**src/rtl/vga_pkg.sv**
```systemverilog
// Shared widths, 640x480 timing constants and the colour replication helper
// used by the VGA output stage.
package vga_pkg;

    localparam int RGB3_W    = 3;
    localparam int RED_W     = 5;
    localparam int GREEN_W   = 6;
    localparam int BLUE_W    = 5;
    localparam int H_DISPLAY = 640;
    localparam int V_DISPLAY = 480;

    // Replicates one source bit across the low 'width' bits (width <= 8).
    function automatic logic [7:0] expand_bits(input logic b, input int width);
        return b ? (8'hFF >> (8 - width)) : 8'h00;
    endfunction

endpackage

```
**src/rtl/vga_delay_line.sv**
```systemverilog
// Fixed-depth register shift line with asynchronous active-low reset and a
// configurable reset value loaded into every stage.
module vga_delay_line #(
    parameter int               WIDTH     = 1,
    parameter int               DEPTH     = 1,
    parameter logic [WIDTH-1:0] RESET_VAL = '0
) (
    input  logic             clk,
    input  logic             reset,
    input  logic [WIDTH-1:0] din,
    output logic [WIDTH-1:0] dout
);

    logic [WIDTH-1:0] stage_q [DEPTH];
    logic [WIDTH-1:0] stage_d [DEPTH];

    always_comb begin
        stage_d[0] = din;
        for (int i = 1; i < DEPTH; i++) begin
            stage_d[i] = stage_q[i-1];
        end
    end

    always_ff @(posedge clk or negedge reset) begin
        if (!reset) begin
            for (int i = 0; i < DEPTH; i++) begin
                stage_q[i] <= RESET_VAL;
            end
        end else begin
            for (int i = 0; i < DEPTH; i++) begin
                stage_q[i] <= stage_d[i];
            end
        end
    end

    assign dout = stage_q[DEPTH-1];

endmodule

```
**src/rtl/vga_out_stage.sv**
```systemverilog
// VGA pin output stage: aligned sync/colour pipeline, blanking, 5/6/5 expansion,
// frame counter and heartbeat. Optional test bars under macro VGA_TESTBAR_EN.
module vga_out_stage
    import vga_pkg::*;
#(
    parameter int LATENCY          = 2,
    parameter int VSYNC_ACTIVE_LOW = 1,
    parameter int HSYNC_ACTIVE_LOW = 1,
    parameter int FRAME_DIV        = 30
) (
    input  logic                 clk,
    input  logic                 reset,
    input  logic                 hsync_in,
    input  logic                 vsync_in,
    input  logic                 display_on,
    input  logic [9:0]           hpos,
    input  logic [9:0]           vpos,
    input  logic [RGB3_W-1:0]    rgb_in,
    input  logic                 pattern_sel,
    output logic                 hsync,
    output logic                 vsync,
    output logic [RED_W-1:0]     red,
    output logic [GREEN_W-1:0]   green,
    output logic [BLUE_W-1:0]    blue,
    output logic                 frame_start,
    output logic [15:0]          frame_count,
    output logic                 heartbeat
);

    localparam logic HS_IDLE = (HSYNC_ACTIVE_LOW != 0);
    localparam logic VS_IDLE = (VSYNC_ACTIVE_LOW != 0);
    localparam logic VS_ACT  = ~VS_IDLE;

    logic [RGB3_W-1:0] src_rgb;
    logic [RGB3_W-1:0] pix;
    logic [4:0]        pipe_in;
    logic [4:0]        pipe_out;
    logic              frame_edge;
    logic              vs_prev_q, vs_prev_d;
    logic [15:0]       frame_count_q, frame_count_d;
    logic [15:0]       div_cnt_q, div_cnt_d;
    logic              heartbeat_q, heartbeat_d;
    logic              unused_inputs;

    // Position inputs only feed the optional test-bar source.
    assign unused_inputs = ^{hpos, vpos, pattern_sel};

    always_comb begin
`ifdef VGA_TESTBAR_EN
        if (pattern_sel) begin
            src_rgb = (vpos[8:3] == 6'd0) ? 3'b111 : hpos[8:6];
        end else begin
            src_rgb = rgb_in;
        end
`else
        src_rgb = rgb_in;
`endif
        pix     = display_on ? src_rgb : '0;
        pipe_in = {hsync_in, vsync_in, pix};
    end

    vga_delay_line #(
        .WIDTH     (5),
        .DEPTH     (LATENCY),
        .RESET_VAL ({HS_IDLE, VS_IDLE, 3'b000})
    ) u_video_dly (
        .clk   (clk),
        .reset (reset),
        .din   (pipe_in),
        .dout  (pipe_out)
    );

    // Edge runs through its own equal-depth line so the pulse lines up with vsync at the pins.
    assign vs_prev_d  = vsync_in;
    assign frame_edge = (vsync_in == VS_ACT) && (vs_prev_q != VS_ACT);

    vga_delay_line #(
        .WIDTH     (1),
        .DEPTH     (LATENCY),
        .RESET_VAL (1'b0)
    ) u_edge_dly (
        .clk   (clk),
        .reset (reset),
        .din   (frame_edge),
        .dout  (frame_start)
    );

    always_comb begin
        frame_count_d = frame_count_q;
        div_cnt_d     = div_cnt_q;
        heartbeat_d   = heartbeat_q;
        if (frame_start) begin
            frame_count_d = frame_count_q + 16'd1;
            if (div_cnt_q == 16'(FRAME_DIV - 1)) begin
                div_cnt_d   = 16'd0;
                heartbeat_d = ~heartbeat_q;
            end else begin
                div_cnt_d = div_cnt_q + 16'd1;
            end
        end
    end

    always_ff @(posedge clk or negedge reset) begin
        if (!reset) begin
            vs_prev_q     <= VS_IDLE;
            frame_count_q <= 16'd0;
            div_cnt_q     <= 16'd0;
            heartbeat_q   <= 1'b0;
        end else begin
            vs_prev_q     <= vs_prev_d;
            frame_count_q <= frame_count_d;
            div_cnt_q     <= div_cnt_d;
            heartbeat_q   <= heartbeat_d;
        end
    end

    assign hsync       = pipe_out[4];
    assign vsync       = pipe_out[3];
    assign red         = RED_W'(expand_bits(pipe_out[0], RED_W));
    assign green       = GREEN_W'(expand_bits(pipe_out[1], GREEN_W));
    assign blue        = BLUE_W'(expand_bits(pipe_out[2], BLUE_W));
    assign frame_count = frame_count_q;
    assign heartbeat   = heartbeat_q;

endmodule

```
**config.mk**
```make
export PLATFORM = ihp-sg13g2
export DESIGN_NAME = vga_out_stage
export DESIGN_NICKNAME = d
export VERILOG_FILES = /design/src/rtl/vga_pkg.sv /design/src/rtl/vga_delay_line.sv /design/src/rtl/vga_out_stage.sv
export SDC_FILE = /design/constraint.sdc
export NUM_CORES = 1
export LEC_CHECK = 0
export BUFFER_PORTS_ARGS = -buffer_cell sg13g2_buf_2
export CORE_MARGIN = 25
export CORE_UTILIZATION = 48
export CTS_CLUSTER_SIZE = 7
export DETAILED_ROUTE_END_ITERATION = 16
export PLACE_DENSITY_LB_ADDON = 0.08
export SYNTH_ARGS = -nofsm -noshare
export SYNTH_HDL_FRONTEND = slang
export SYNTH_SLANG_ARGS = --single-unit
```
**constraint.sdc**
```tcl
create_clock -name clk -period 2.4 [get_ports clk]
set_clock_uncertainty 0.1 [all_clocks]
set_input_delay 0.12 -clock clk [delete_from_list [all_inputs] [get_ports clk]]
set_output_delay 0.12 -clock clk [all_outputs]
set_load 0.02 [all_outputs]
```
# [Word-level counts from Yosys, hierarchy flattened]
# Cells that the tools add are included.
[totals] ff_bits=46 input_bits=29
[op_classes] add_sub_neg=2 n_eq_ne=1 muxes=5 bitwise_logic=2 reduce_logical=2
[ops] op="$add A16 B1 Y16 const B" count=2
[ops] op="$eq A16 B5 Y1 const B" count=1
[ops] op="$mux W16" count=1
[ops] op="$mux W5" count=2
[ops] op="$mux W6" count=1
[ops] op="$mux W3" count=1
[ops] op="$not A1 Y1" count=2
[ops] op="$reduce_and A2 Y1" count=1
[ops] op="$logic_and A1 B1 Y1" count=1

# [Longest topological paths before layout]
# Gate-level depths: netlist of run 1.
[logic_depth] word_depth=2 mapped_depth=6

# [By module]
# From an unflattened synthesis of run 1, not the netlist that was laid out.
[unflattened] hier_cells=158 hier_area_um2=3474.6
[modules_own_cells] mod="vga_out_stage" instances=1 cells_per_inst=142 area_per_inst_um2=2857.7
[modules_own_cells] mod="vga_delay_line (u_video_dly)" instances=1 cells_per_inst=14 area_per_inst_um2=518.9
[modules_own_cells] mod="vga_delay_line (u_edge_dly)" instances=1 cells_per_inst=2 area_per_inst_um2=98.0

# [Worst setup path before layout of run 1]
# OpenSTA, ideal clock, no wires.
[synth_timing] path_type="flip-flop to flip-flop" from="reg u_edge_dly.stage_q, in the netlist u_edge_dly.dout" to="reg frame_count_q[15] (netlist: frame_count[15])" setup_ns=0.125 t_arrival_ns=1.098 required_time_ns=2.175 setup_slack_ns=1.077 stages_incl_launch_ff=6 synth_period_minus_slack_ns=1.323 path_cell_list="dfrbpq_1 buf_8 nand4_1 or4_1 nor3_2 xor2_1"
[synth_rtl] element="start: declaration" line="vga_delay_line.sv:14" rtl="logic [WIDTH-1:0] stage_q [DEPTH];"
[synth_rtl] element="start signal: indexed assignment" line="vga_delay_line.sv:31" rtl="stage_q[i] <= stage_d[i];"
[synth_rtl] element="end signal: assignment" line="vga_out_stage.sv:111" rtl="frame_count_q <= frame_count_d;"
[synth_rtl] element="end: declaration" line="vga_out_stage.sv:40" rtl="logic [15:0] frame_count_q, frame_count_d;"

==> out/summary.txt, run 1 <==
worst hold path type: reg -> reg
Total Nets Final: 249
postcts setup bufs: 0
cell taking the most area after synthesis: dfrbpq_1
Final Critical Period: 1.60 ns
initial antenna violation count: 0
GRT Util Overall: 4.49%
startpoint types: register
Int Power: 1.42 mW
clock power share: 16.7%
most area-consuming cells after synthesis: dfrbpq_1 (64%), xnor2_1 (8.8%), xor2_1 (3.4%), nand2_1 (3.2%), buf_1 (2.7%)
routed wire length: 5540 um
TritonCTS sink count: 45
Hold Path Depth: 0
antenna-violating nets left: 0
CTS tree: done
# diodes: 0
worst r2r src: u_edge_dly.dout
CP endpoint kind: register
tap cell count: 0
delay-heaviest family, CP: simple AND/OR/NAND/NOR gates
top cell type's share of synthesized area: 63.9%
Initial Utilization: 49.4%
Synth cell types: 25
RSZ-0062 raised after global routing: no
Setup TNS: 0 ns
LEAKAGE: 206 nW
CTS Buf Count: 9
IO Pins: 65
Worst VDD drop: 2880 uV
critical setup path kind: reg -> reg
syn_area_per_cell: 20.9 sq um
commonest cells after routing, fill and taps aside: dfrbpq_1 (45), buf_2 (43), xnor2_1 (21)
layout overhead on the synthesized area: 17.5%
vias in the first global route: 1,292
HPWL after DPL: 4110 um
Overflow after GRT: 0
row count: 22
Yosys reg bits: 45
hold slack: 0.0913 ns
leading cell type in the layout, fill and taps excluded: dfrbpq_1
number of port buffers: 43
largest net degree at the start of global routing: 9
CP max-delay cell: nor4_1
Die ar.: 18,200 sq um
CP startpoint: u_edge_dly.dout
sw frac: 20.7%
fin crit share: 66.7%
die height: 135 um
syn_nets: 194
Sequential Power Share: 69.4%
reg2reg setup slack: 0.80 ns
Cell Area, Synth: 3450 sq um
Clock Tree Buf Depth: 2
DR WL/cell: 25.0 um
Cells after Synth: 165
max incr delay on CP: 0.42 ns
first-pass GRT wire length: 8730 um
routed via count: 1,264
CP Depth: 5
DRT iter0 DRCs: 59
routed vias/inst: 5.72
Root Buffer: buf_4
post-synthesis sequential area ratio: 63.9%
Setup crit end: div_cnt_q[11]
Skew-Pair Late Insertion Delay: 0.23 ns
CP arrival: 1.61 ns
residual DRC count: 0
net load switching power: 0.370 mW
core area: 6990 sq um
final hold vios: 0
share of layout cells above drive strength 1: 24.9%
critical-path cell list: buf_1, nand3_1, nor4_1, nand4_1, xnor2_1
Max Fclk: 625 MHz
Crit Reg-Reg Endpoint: div_cnt_q[11]
PD cells: 441 nW/um^2
MaxCap Viol Count: 0
Worst-Margin Slew: 0.401 ns
Worst Path Max Fanout: 7
Die X: 135 um
Reg clk slew, reported paths: 0.04 ns
WP data required: 2.41 ns
final setup vio count: 0
CP bufs+invs: 1
worst rel slew slack: 84.0%
ys flop type: dfrbpq_1
max-fanout violation count: 0
Placer Congestion: 0.516
Reg2Reg Depth: 5
synth warn: 1
drt pass-1 iters: 4
CTS HTree Levels: 3
status: finished clean
max-slew violations: 0
Combinational Power Share: 13.9%
# fillers: 367
==> power groups by stage <==
| stage | clock [mW] | sequential [mW] | combinational (mW) |
|---|---|---|---|
| after floorplan | 0 | 1.27 | 0.131 |
| after global placement | 0 | 1.25 | 0.237 |
| after detailed placement | 0 | 1.25 | 0.243 |
| after CTS | 0.311 | 1.24 | 0.254 |
| after global routing | 0.338 | 1.25 | 0.274 |
| final | 0.298 | 1.24 | 0.249 |
==> worst reg2reg max path: stages (launching register included) <==
cell and delay [ns]:
dfrbpq_1 0.21, buf_1 0.16, nand3_1 0.28, nor4_1 0.42, nand4_1 0.21, xnor2_1 0.12
==> stage by stage <==
step	util, %	setup WS, ns	power (mW)	area [sq um]	instances
after global routing	58.0	0.661	1.87	4050	221
after CTS	58.0	0.790	1.81	4050	221
final	58.0	0.800	1.79	4050	221
after detailed placement	53.8	0.798	1.50	3760	200
after global placement	53.8	0.821	1.49	3760	200
after floorplan	-	1.08	1.40	3450	165
==> Yosys cell counts, types with 2 or more instances <==
master / instances
a21oi_1: 2
nor2_1: 7
o21ai_1: 4
dfrbpq_1: 45
buf_1: 13
nor4_1: 3
nand4_1: 7
nor3_2: 2
and2_1: 4
nand2b_1: 2
xor2_1: 8
xnor2_1: 21
nand3_1: 10
nand2_1: 15
inv_1: 9
nor3_1: 4
==> cells by family (layout without fill, tap and decap cells) <==
logic type	after synthesis	in the layout	synth area share, %
muxes	1	1	0.526
buffers and inverters	24	80	5.26
AOI/OAI and AO/OA	8	8	2.26
DFF	45	45	63.9
xor gates and xnor gates	29	29	12.2
and+or+nand+nor	58	58	15.8
==> area by class of cell <==
cell class                      count  area, sq um  area share (%)
Clock buffer                        9          131            3.22
Timing Repair Buffer               59          588            14.5
Sequential cell                    45         2200            54.4
Multi-Input combinational cell     96         1060            26.2
Clock inverter                      3         16.3           0.403
Inverter                            9         49.0            1.21
==> per-layer routing <==
metal / vias to the layer above / wire, um / GRT usage [%]
Metal5: - / 0 / 0
Metal4: 0 / 76 / 0
Metal3: 28 / 2190 / 6.26
Metal2: 549 / 3270 / 12.4
Metal1: 687 / - / -
==> timing repair <==
item                                   CTS  global route
hold buffers                             9             0
resized for setup                        0             0
endpoints found under the hold margin    7             0
==> state kept, by name, indices dropped and copies added (netlist names) <==
| register | count |
|---|---|
| u_edge_dly.stage_d | 1 |
| u_edge_dly.dout | 1 |
| frame_count | 16 |
| div_cnt_q | 16 |
| heartbeat | 1 |
| u_video_dly.stage_d | 5 |
| u_video_dly.dout | 5 |
==> worst min path at each step <==
stage | startpoint | to | slack [ns]
2_1_floorplan | vsync_in | u_video_dly.stage_d[3] | 0.07
3_5_place_dp | u_video_dly.stage_d[1] | u_video_dly.dout[1] | 0.09
3_3_place_gp | u_video_dly.stage_d[2] | u_video_dly.dout[2] | 0.08
4_1_cts | u_video_dly.stage_d[4] | u_video_dly.dout[4] | 0.09
5_1_grt | u_video_dly.stage_d[4] | u_video_dly.dout[4] | 0.1
6_report | u_video_dly.stage_d[4] | u_video_dly.dout[4] | 0.09
Note: power is estimated with default switching activity, not from simulation.
==> run 2, diff against run 1 <==
Settings changed: CORE_UTILIZATION 48 to 46.
Clock period 2.4 ns to 1.4 ns, I/O delays scaled along.
==> run 2 against run 1 <==
Effect of this change: critical path depth shrank 1; combinational power rose by 75%; die area grew 2.7%; largest power group unchanged; global-route usage is essentially flat; first-iteration DRC count is 83% higher; hold slack hardly changed; core utilization fell by 0.66 points; worst setup slack lost 0.67 ns; register-to-register slack got worse by 0.67 ns; flip-flop and latch count unchanged; wire length up 1.1%.
==> out/summary.txt, run 2 (synthesis results as in run 1) <==
fin crit share: 90.5% (+24 points)
Seq. cell area: 2200 sq um (unchanged)
Clock Tree Buf Depth: 2 (unchanged)
critical setup path kind: reg -> reg
core area: 7150 sq um (+2.3%)
worst setup margin: 0.134 ns (-0.666 ns)
DRT iter0 DRCs: 108 (+83%)
MaxCap Viol Count: 0 (unchanged)
die height: 137 um (+1.4%)
Design Power: 3.08 mW (+72%)
Routed Metal2 length: 3400 um (+4.2%)
Worst-Margin Slew: 0.306 ns (-0.0956 ns)
Root Buffer: buf_4
row count: 22 (unchanged)
Metal4 Wirelength: 107 um (+41%)
dpl ws: 0.135 ns (-0.663 ns)
hold slack: 0.0915 ns (+0.000229 ns)
Final Critical Period: 1.27 ns (-0.334 ns)
leading cell type in the layout, fill and taps excluded: dfrbpq_1
postcts setup bufs: 0 (unchanged)
Total Nets Final: 255 (+2.4%)
startpoint types: register
WP data required: 1.40 ns (-1.01 ns)
post-route insts no fill: 227 (+2.7%)
worst rel slew slack: 87.8% (+3.8 points)
Post-CTS Resized: 0 (unchanged)
worst hold path type: reg -> reg
CTS Buf Count: 9 (unchanged)
Die X: 137 um (+1.4%)
vias in the first global route: 1,303 (+0.85%)
CTS HTree Levels: 3 (unchanged)
status: finished clean
Worst Path Max Fanout: 6 (-1)
LEAKAGE: 213 nW (+3.2%)
placed standard-cell area: 3800 sq um (+1.2%)
Initial Utilization: 48.3% (-1.1 points)
Worst VDD drop: 5890 uV (+100%)
max-slew violations: 0 (unchanged)
Placer Congestion: 0.472 (-8.5%)
CTS tree: done
IO Pins: 65 (unchanged)
area of the multi-input gates: 1060 sq um (unchanged)
RSZ-0062 raised after global routing: no
initial antenna violation count: 0 (unchanged)
routed via count: 1,264 (unchanged)
DR WL Metal3: 2090 um (-4.8%)
final setup vio count: 0 (unchanged)
HPWL after DPL: 4170 um (+1.4%)
Metal3 GRT Util: 5.89% (-0.37 points)
tap cell count: 0 (unchanged)
routed wire length: 5600 um (+1.1%)
layout overhead on the synthesized area: 18.8%
fin util: 57.3% (-0.66 points)
max-fanout violation count: 0 (unchanged)
CP arrival: 1.27 ns (-0.34 ns)
# fillers: 385 (+4.9%)
drt pass-1 iters: 4 (unchanged)
commonest cells after routing, fill and taps aside: dfrbpq_1 (45), buf_2 (44), xnor2_1 (21)
final hold vios: 0 (unchanged)
Skew-Pair Late Insertion Delay: 0.23 ns (about the same)
gr busiest metal: Metal2
largest net degree at the start of global routing: 9 (unchanged)
CP endpoint kind: register
PD cells: 751 nW/um^2 (+70%)
first-pass GRT wire length: 8780 um (+0.66%)
Final Instance Area: 4100 sq um (+1.1%)
number of port buffers: 43 (unchanged)
cts-stage hold buffer count: 9 (unchanged)
Setup TNS: 0 ns (unchanged)
Cells after DPL: 206 (+3.0%)
Metal4 Usage GRT: 0.202% (+0.20 points)
Reg clk slew, reported paths: 0.05 ns (about the same)
Die ar.: 18,700 sq um (+2.7%)
DR WL/cell: 24.7 um (-1.6%)
# diodes: 0 (unchanged)
Max Fclk: 790 MHz (+26%)
GRT Util Overall: 4.48% (-0.015 points)
routed vias/inst: 5.57 (-2.6%)
Overflow after GRT: 0 (unchanged)
antenna-violating nets left: 0 (unchanged)
TritonCTS sink count: 45 (unchanged)
GR Layer Usage Metal2: 12.6% (+0.19 points)
residual DRC count: 0 (unchanged)
share of layout cells above drive strength 1: 24.7% (-0.22 points)
## run 2: cell type report
cell class                 count  area share, %
sequential                    45           53.8
multi-input combinational     96           26.0
timing repair buffer          65           15.5
clock buffer                   9           3.19
inverter                       9           1.20
clock inverter                 3          0.399
## run 2: report_power, final
| group | total (mW) | switching [mW] | internal [mW] |
|---|---|---|---|
| combinational | 0.435 | 0.233 | 0.202 |
| clock | 0.519 | 0.276 | 0.243 |
| sequential | 2.12 | 0.133 | 1.99 |
| total | 3.08 | 0.642 | 2.43 |
## run 2: path summary, 6_finish.rpt
| path | slack [ns] | to | depth (start not counted) | start |
|---|---|---|---|---|
| setup reg to reg | 0.13 | frame_count[15] | 4 | u_edge_dly.dout |
| hold / removal | 0.09 | u_edge_dly.dout | 0 | u_edge_dly.stage_d[0] |
| max in group asynchronous | 0.46 | u_video_dly.dout[0] | 4 | reset |
| setup / recovery | 0.13 | frame_count[15] | 4 | u_edge_dly.dout |
| min in group asynchronous | 0.34 | div_cnt_q[4] | 2 | reset |
| hold reg to reg | 0.09 | u_edge_dly.dout | 0 | u_edge_dly.stage_d[0] |
## run 2: worst max-delay path, stage by stage, from the launching register on
cell and delay [ns]:
dfrbpq_1 0.25, nand4_1 0.23, or4_1 0.33, nor3_2 0.12, xor2_1 0.12
## run 2: routing by layer
layer   part of all wire (%)  vias up
Metal3                    37       15
Metal2                    61      552
Metal4                   1.9        0
Metal1                     -      697
Metal5                     0        -
==> run 3, diff against run 2 <==
Settings changed: CORE_UTILIZATION 46 to 47, CTS_BUF_LIST set to sg13g2_buf_4 sg13g2_buf_8.
==> run 3 against run 2 <==
Effect of this change: critical path type unchanged; critical endpoint unchanged; wire length grew 1.0%; die area shrank 1.3%; non-clock buffer count grew 2; first-iteration DRC count shrank 30%.
==> out/summary.txt, run 3 (synthesis results as in run 1) <==
status: finished clean
die height: 136 um (-0.68%)
Reg clk slew, reported paths: 0.04 ns (about the same)
Placer Congestion: 0.539 (+14%)
Setup crit end: frame_count[15]
vias in the first global route: 1,348 (+3.5%)
Design Power: 3.08 mW (+0.17%)
Overflow after GRT: 0 (unchanged)
critical setup path kind: reg -> reg
Skew-Pair Late Insertion Delay: 0.23 ns (about the same)
Worst-Margin Slew: 0.242 ns (-0.0637 ns)
routed via count: 1,271 (+0.55%)
max-fanout violation count: 0 (unchanged)
critical-path cell list: nand4_1, or4_1, nor3_2, xor2_1
Root Buffer: buf_4
share of layout cells above drive strength 1: 24.9% (+0.22 points)
leading cell type in the layout, fill and taps excluded: dfrbpq_1
initial antenna violation count: 0 (unchanged)
row count: 22 (unchanged)
Die X: 136 um (-0.68%)
Max Fclk: 792 MHz (+0.27%)
Die ar.: 18,400 sq um (-1.3%)
RSZ-0062 raised after global routing: no
layout overhead on the synthesized area: 19.4%
PD cells: 748 nW/um^2 (-0.36%)
max incr delay on CP: 0.33 ns (about the same)
CP startpoint: frame_count[0]
DR WL Metal3: 2290 um (+9.7%)
dpl ws: 0.106 ns (-0.0283 ns)
Worst VDD drop: 6500 uV (+10%)
# fillers: 376 (-2.3%)
MaxCap Viol Count: 0 (unchanged)
residual DRC count: 0 (unchanged)
commonest cells after routing, fill and taps aside: dfrbpq_1 (45), buf_2 (44), xnor2_1 (21)
worst hold path type: reg -> reg
worst r2r src: frame_count[0]
CP endpoint kind: register
CP max-delay cell: or4_1
first-pass GRT wire length: 8780 um (unchanged)
final setup vio count: 0 (unchanged)
# diodes: 0 (unchanged)
CTS HTree Levels: 3 (unchanged)
tap cell count: 0 (unchanged)
Clock Tree Buf Depth: 2 (unchanged)
max-slew violations: 0 (unchanged)
DR WL/cell: 24.7 um (+0.14%)
Crit Reg-Reg Endpoint: frame_count[15]
Reg2Reg Depth: 4 (unchanged)
TritonCTS sink count: 45 (unchanged)
fin crit share: 90.2% (-0.24 points)
worst setup margin: 0.137 ns (+0.00341 ns)
CTS tree: done
Routed Metal2 length: 3330 um (-2.0%)
CTS Buf Count: 9 (unchanged)
worst rel slew slack: 90.3% (+2.5 points)
core area: 7070 sq um (-1.1%)
WP data required: 1.40 ns (about the same)
IO Pins: 65 (unchanged)
final hold vios: 0 (unchanged)
Final Critical Period: 1.26 ns (-0.00341 ns)
HPWL after DPL: 4230 um (+1.4%)
postcts setup bufs: 0 (unchanged)
routed wire length: 5660 um (+1.0%)
drt pass-1 iters: 4 (unchanged)
antenna-violating nets left: 0 (unchanged)
GRT Util Overall: 4.47% (-0.0095 points)
Initial Utilization: 48.8% (+0.55 points)
number of port buffers: 43 (unchanged)
startpoint types: register
Total Nets Final: 257 (+0.78%)
largest net degree at the start of global routing: 9 (unchanged)
LEAKAGE: 207 nW (-2.8%)
DRT iter0 DRCs: 76 (-30%)
routed vias/inst: 5.55 (-0.32%)
Worst Path Max Fanout: 5 (-1)
CP arrival: 1.27 ns (about the same)
Metal4 Wirelength: 31 um (-71%)
reg2reg setup slack: 0.14 ns (about the same)
Setup TNS: 0 ns (unchanged)
[run 3: through the flow]
| step | std cells | hold slack [ns] | area, sq um | util (%) |
|---|---|---|---|---|
| 6_report | 229 | 0.0962 | 4120 | 58.3 |
| 5_1_grt | 229 | 0.105 | 4120 | 58.3 |
| 4_1_cts | 229 | 0.0979 | 4110 | 58.2 |
| 3_5_place_dp | 208 | 0.0802 | 3820 | 54.0 |
| 3_3_place_gp | 208 | 0.0791 | 3820 | 54.0 |
| 2_1_floorplan | 165 | 0.0208 | 3450 | - |
[run 3: repair_timing]
action	in CTS	in global routing
hold buffers	9	0
endpoints found under the hold margin	9	0
endpoints found under the setup margin	0	5
gates resized for setup	0	1
[run 3: how the worst min path moves through the flow]
stage | cells after the start | start | slack (ns) | to
after floorplan | 1 | vsync_in | 0.02 | u_video_dly.stage_d[3]
after global placement | 2 | hsync_in | 0.08 | u_video_dly.stage_d[4]
after detailed placement | 2 | hsync_in | 0.08 | u_video_dly.stage_d[4]
after CTS | 0 | u_video_dly.stage_d[2] | 0.1 | u_video_dly.dout[2]
after global routing | 0 | u_video_dly.stage_d[4] | 0.10 | u_video_dly.dout[4]
final | 0 | u_video_dly.stage_d[2] | 0.1 | u_video_dly.dout[2]
[run 3: where the power goes]
group	switching (mW)	internal [mW]
Combinational	0.232	0.203
Sequential	0.136	1.99
Clock	0.279	0.243
[run 3: cell type report]
class | instances | area (sq um) | share of cell area (%)
flip-flops and latches | 45 | 2200 | 53.5
multi-input cells | 96 | 1070 | 26.0
repair buffers | 67 | 648 | 15.7
clock buffers | 9 | 131 | 3.17
inverters | 9 | 49.0 | 1.19
clock inverters | 3 | 16.3 | 0.396
[run 3: metal layers]
layer   share of wire (%)  track usage, %
Metal2                 59            12.3
Metal3                 40            6.30
Metal4               0.55               0
Metal5                  0               0
[run 3: critical path, delay by kind of cell (launching register included)]
kind | cells | cell delay [ns]
XOR/XNOR | 1 | 0.12
flip-flops | 1 | 0.23
AND/OR/NAND/NOR | 3 | 0.69
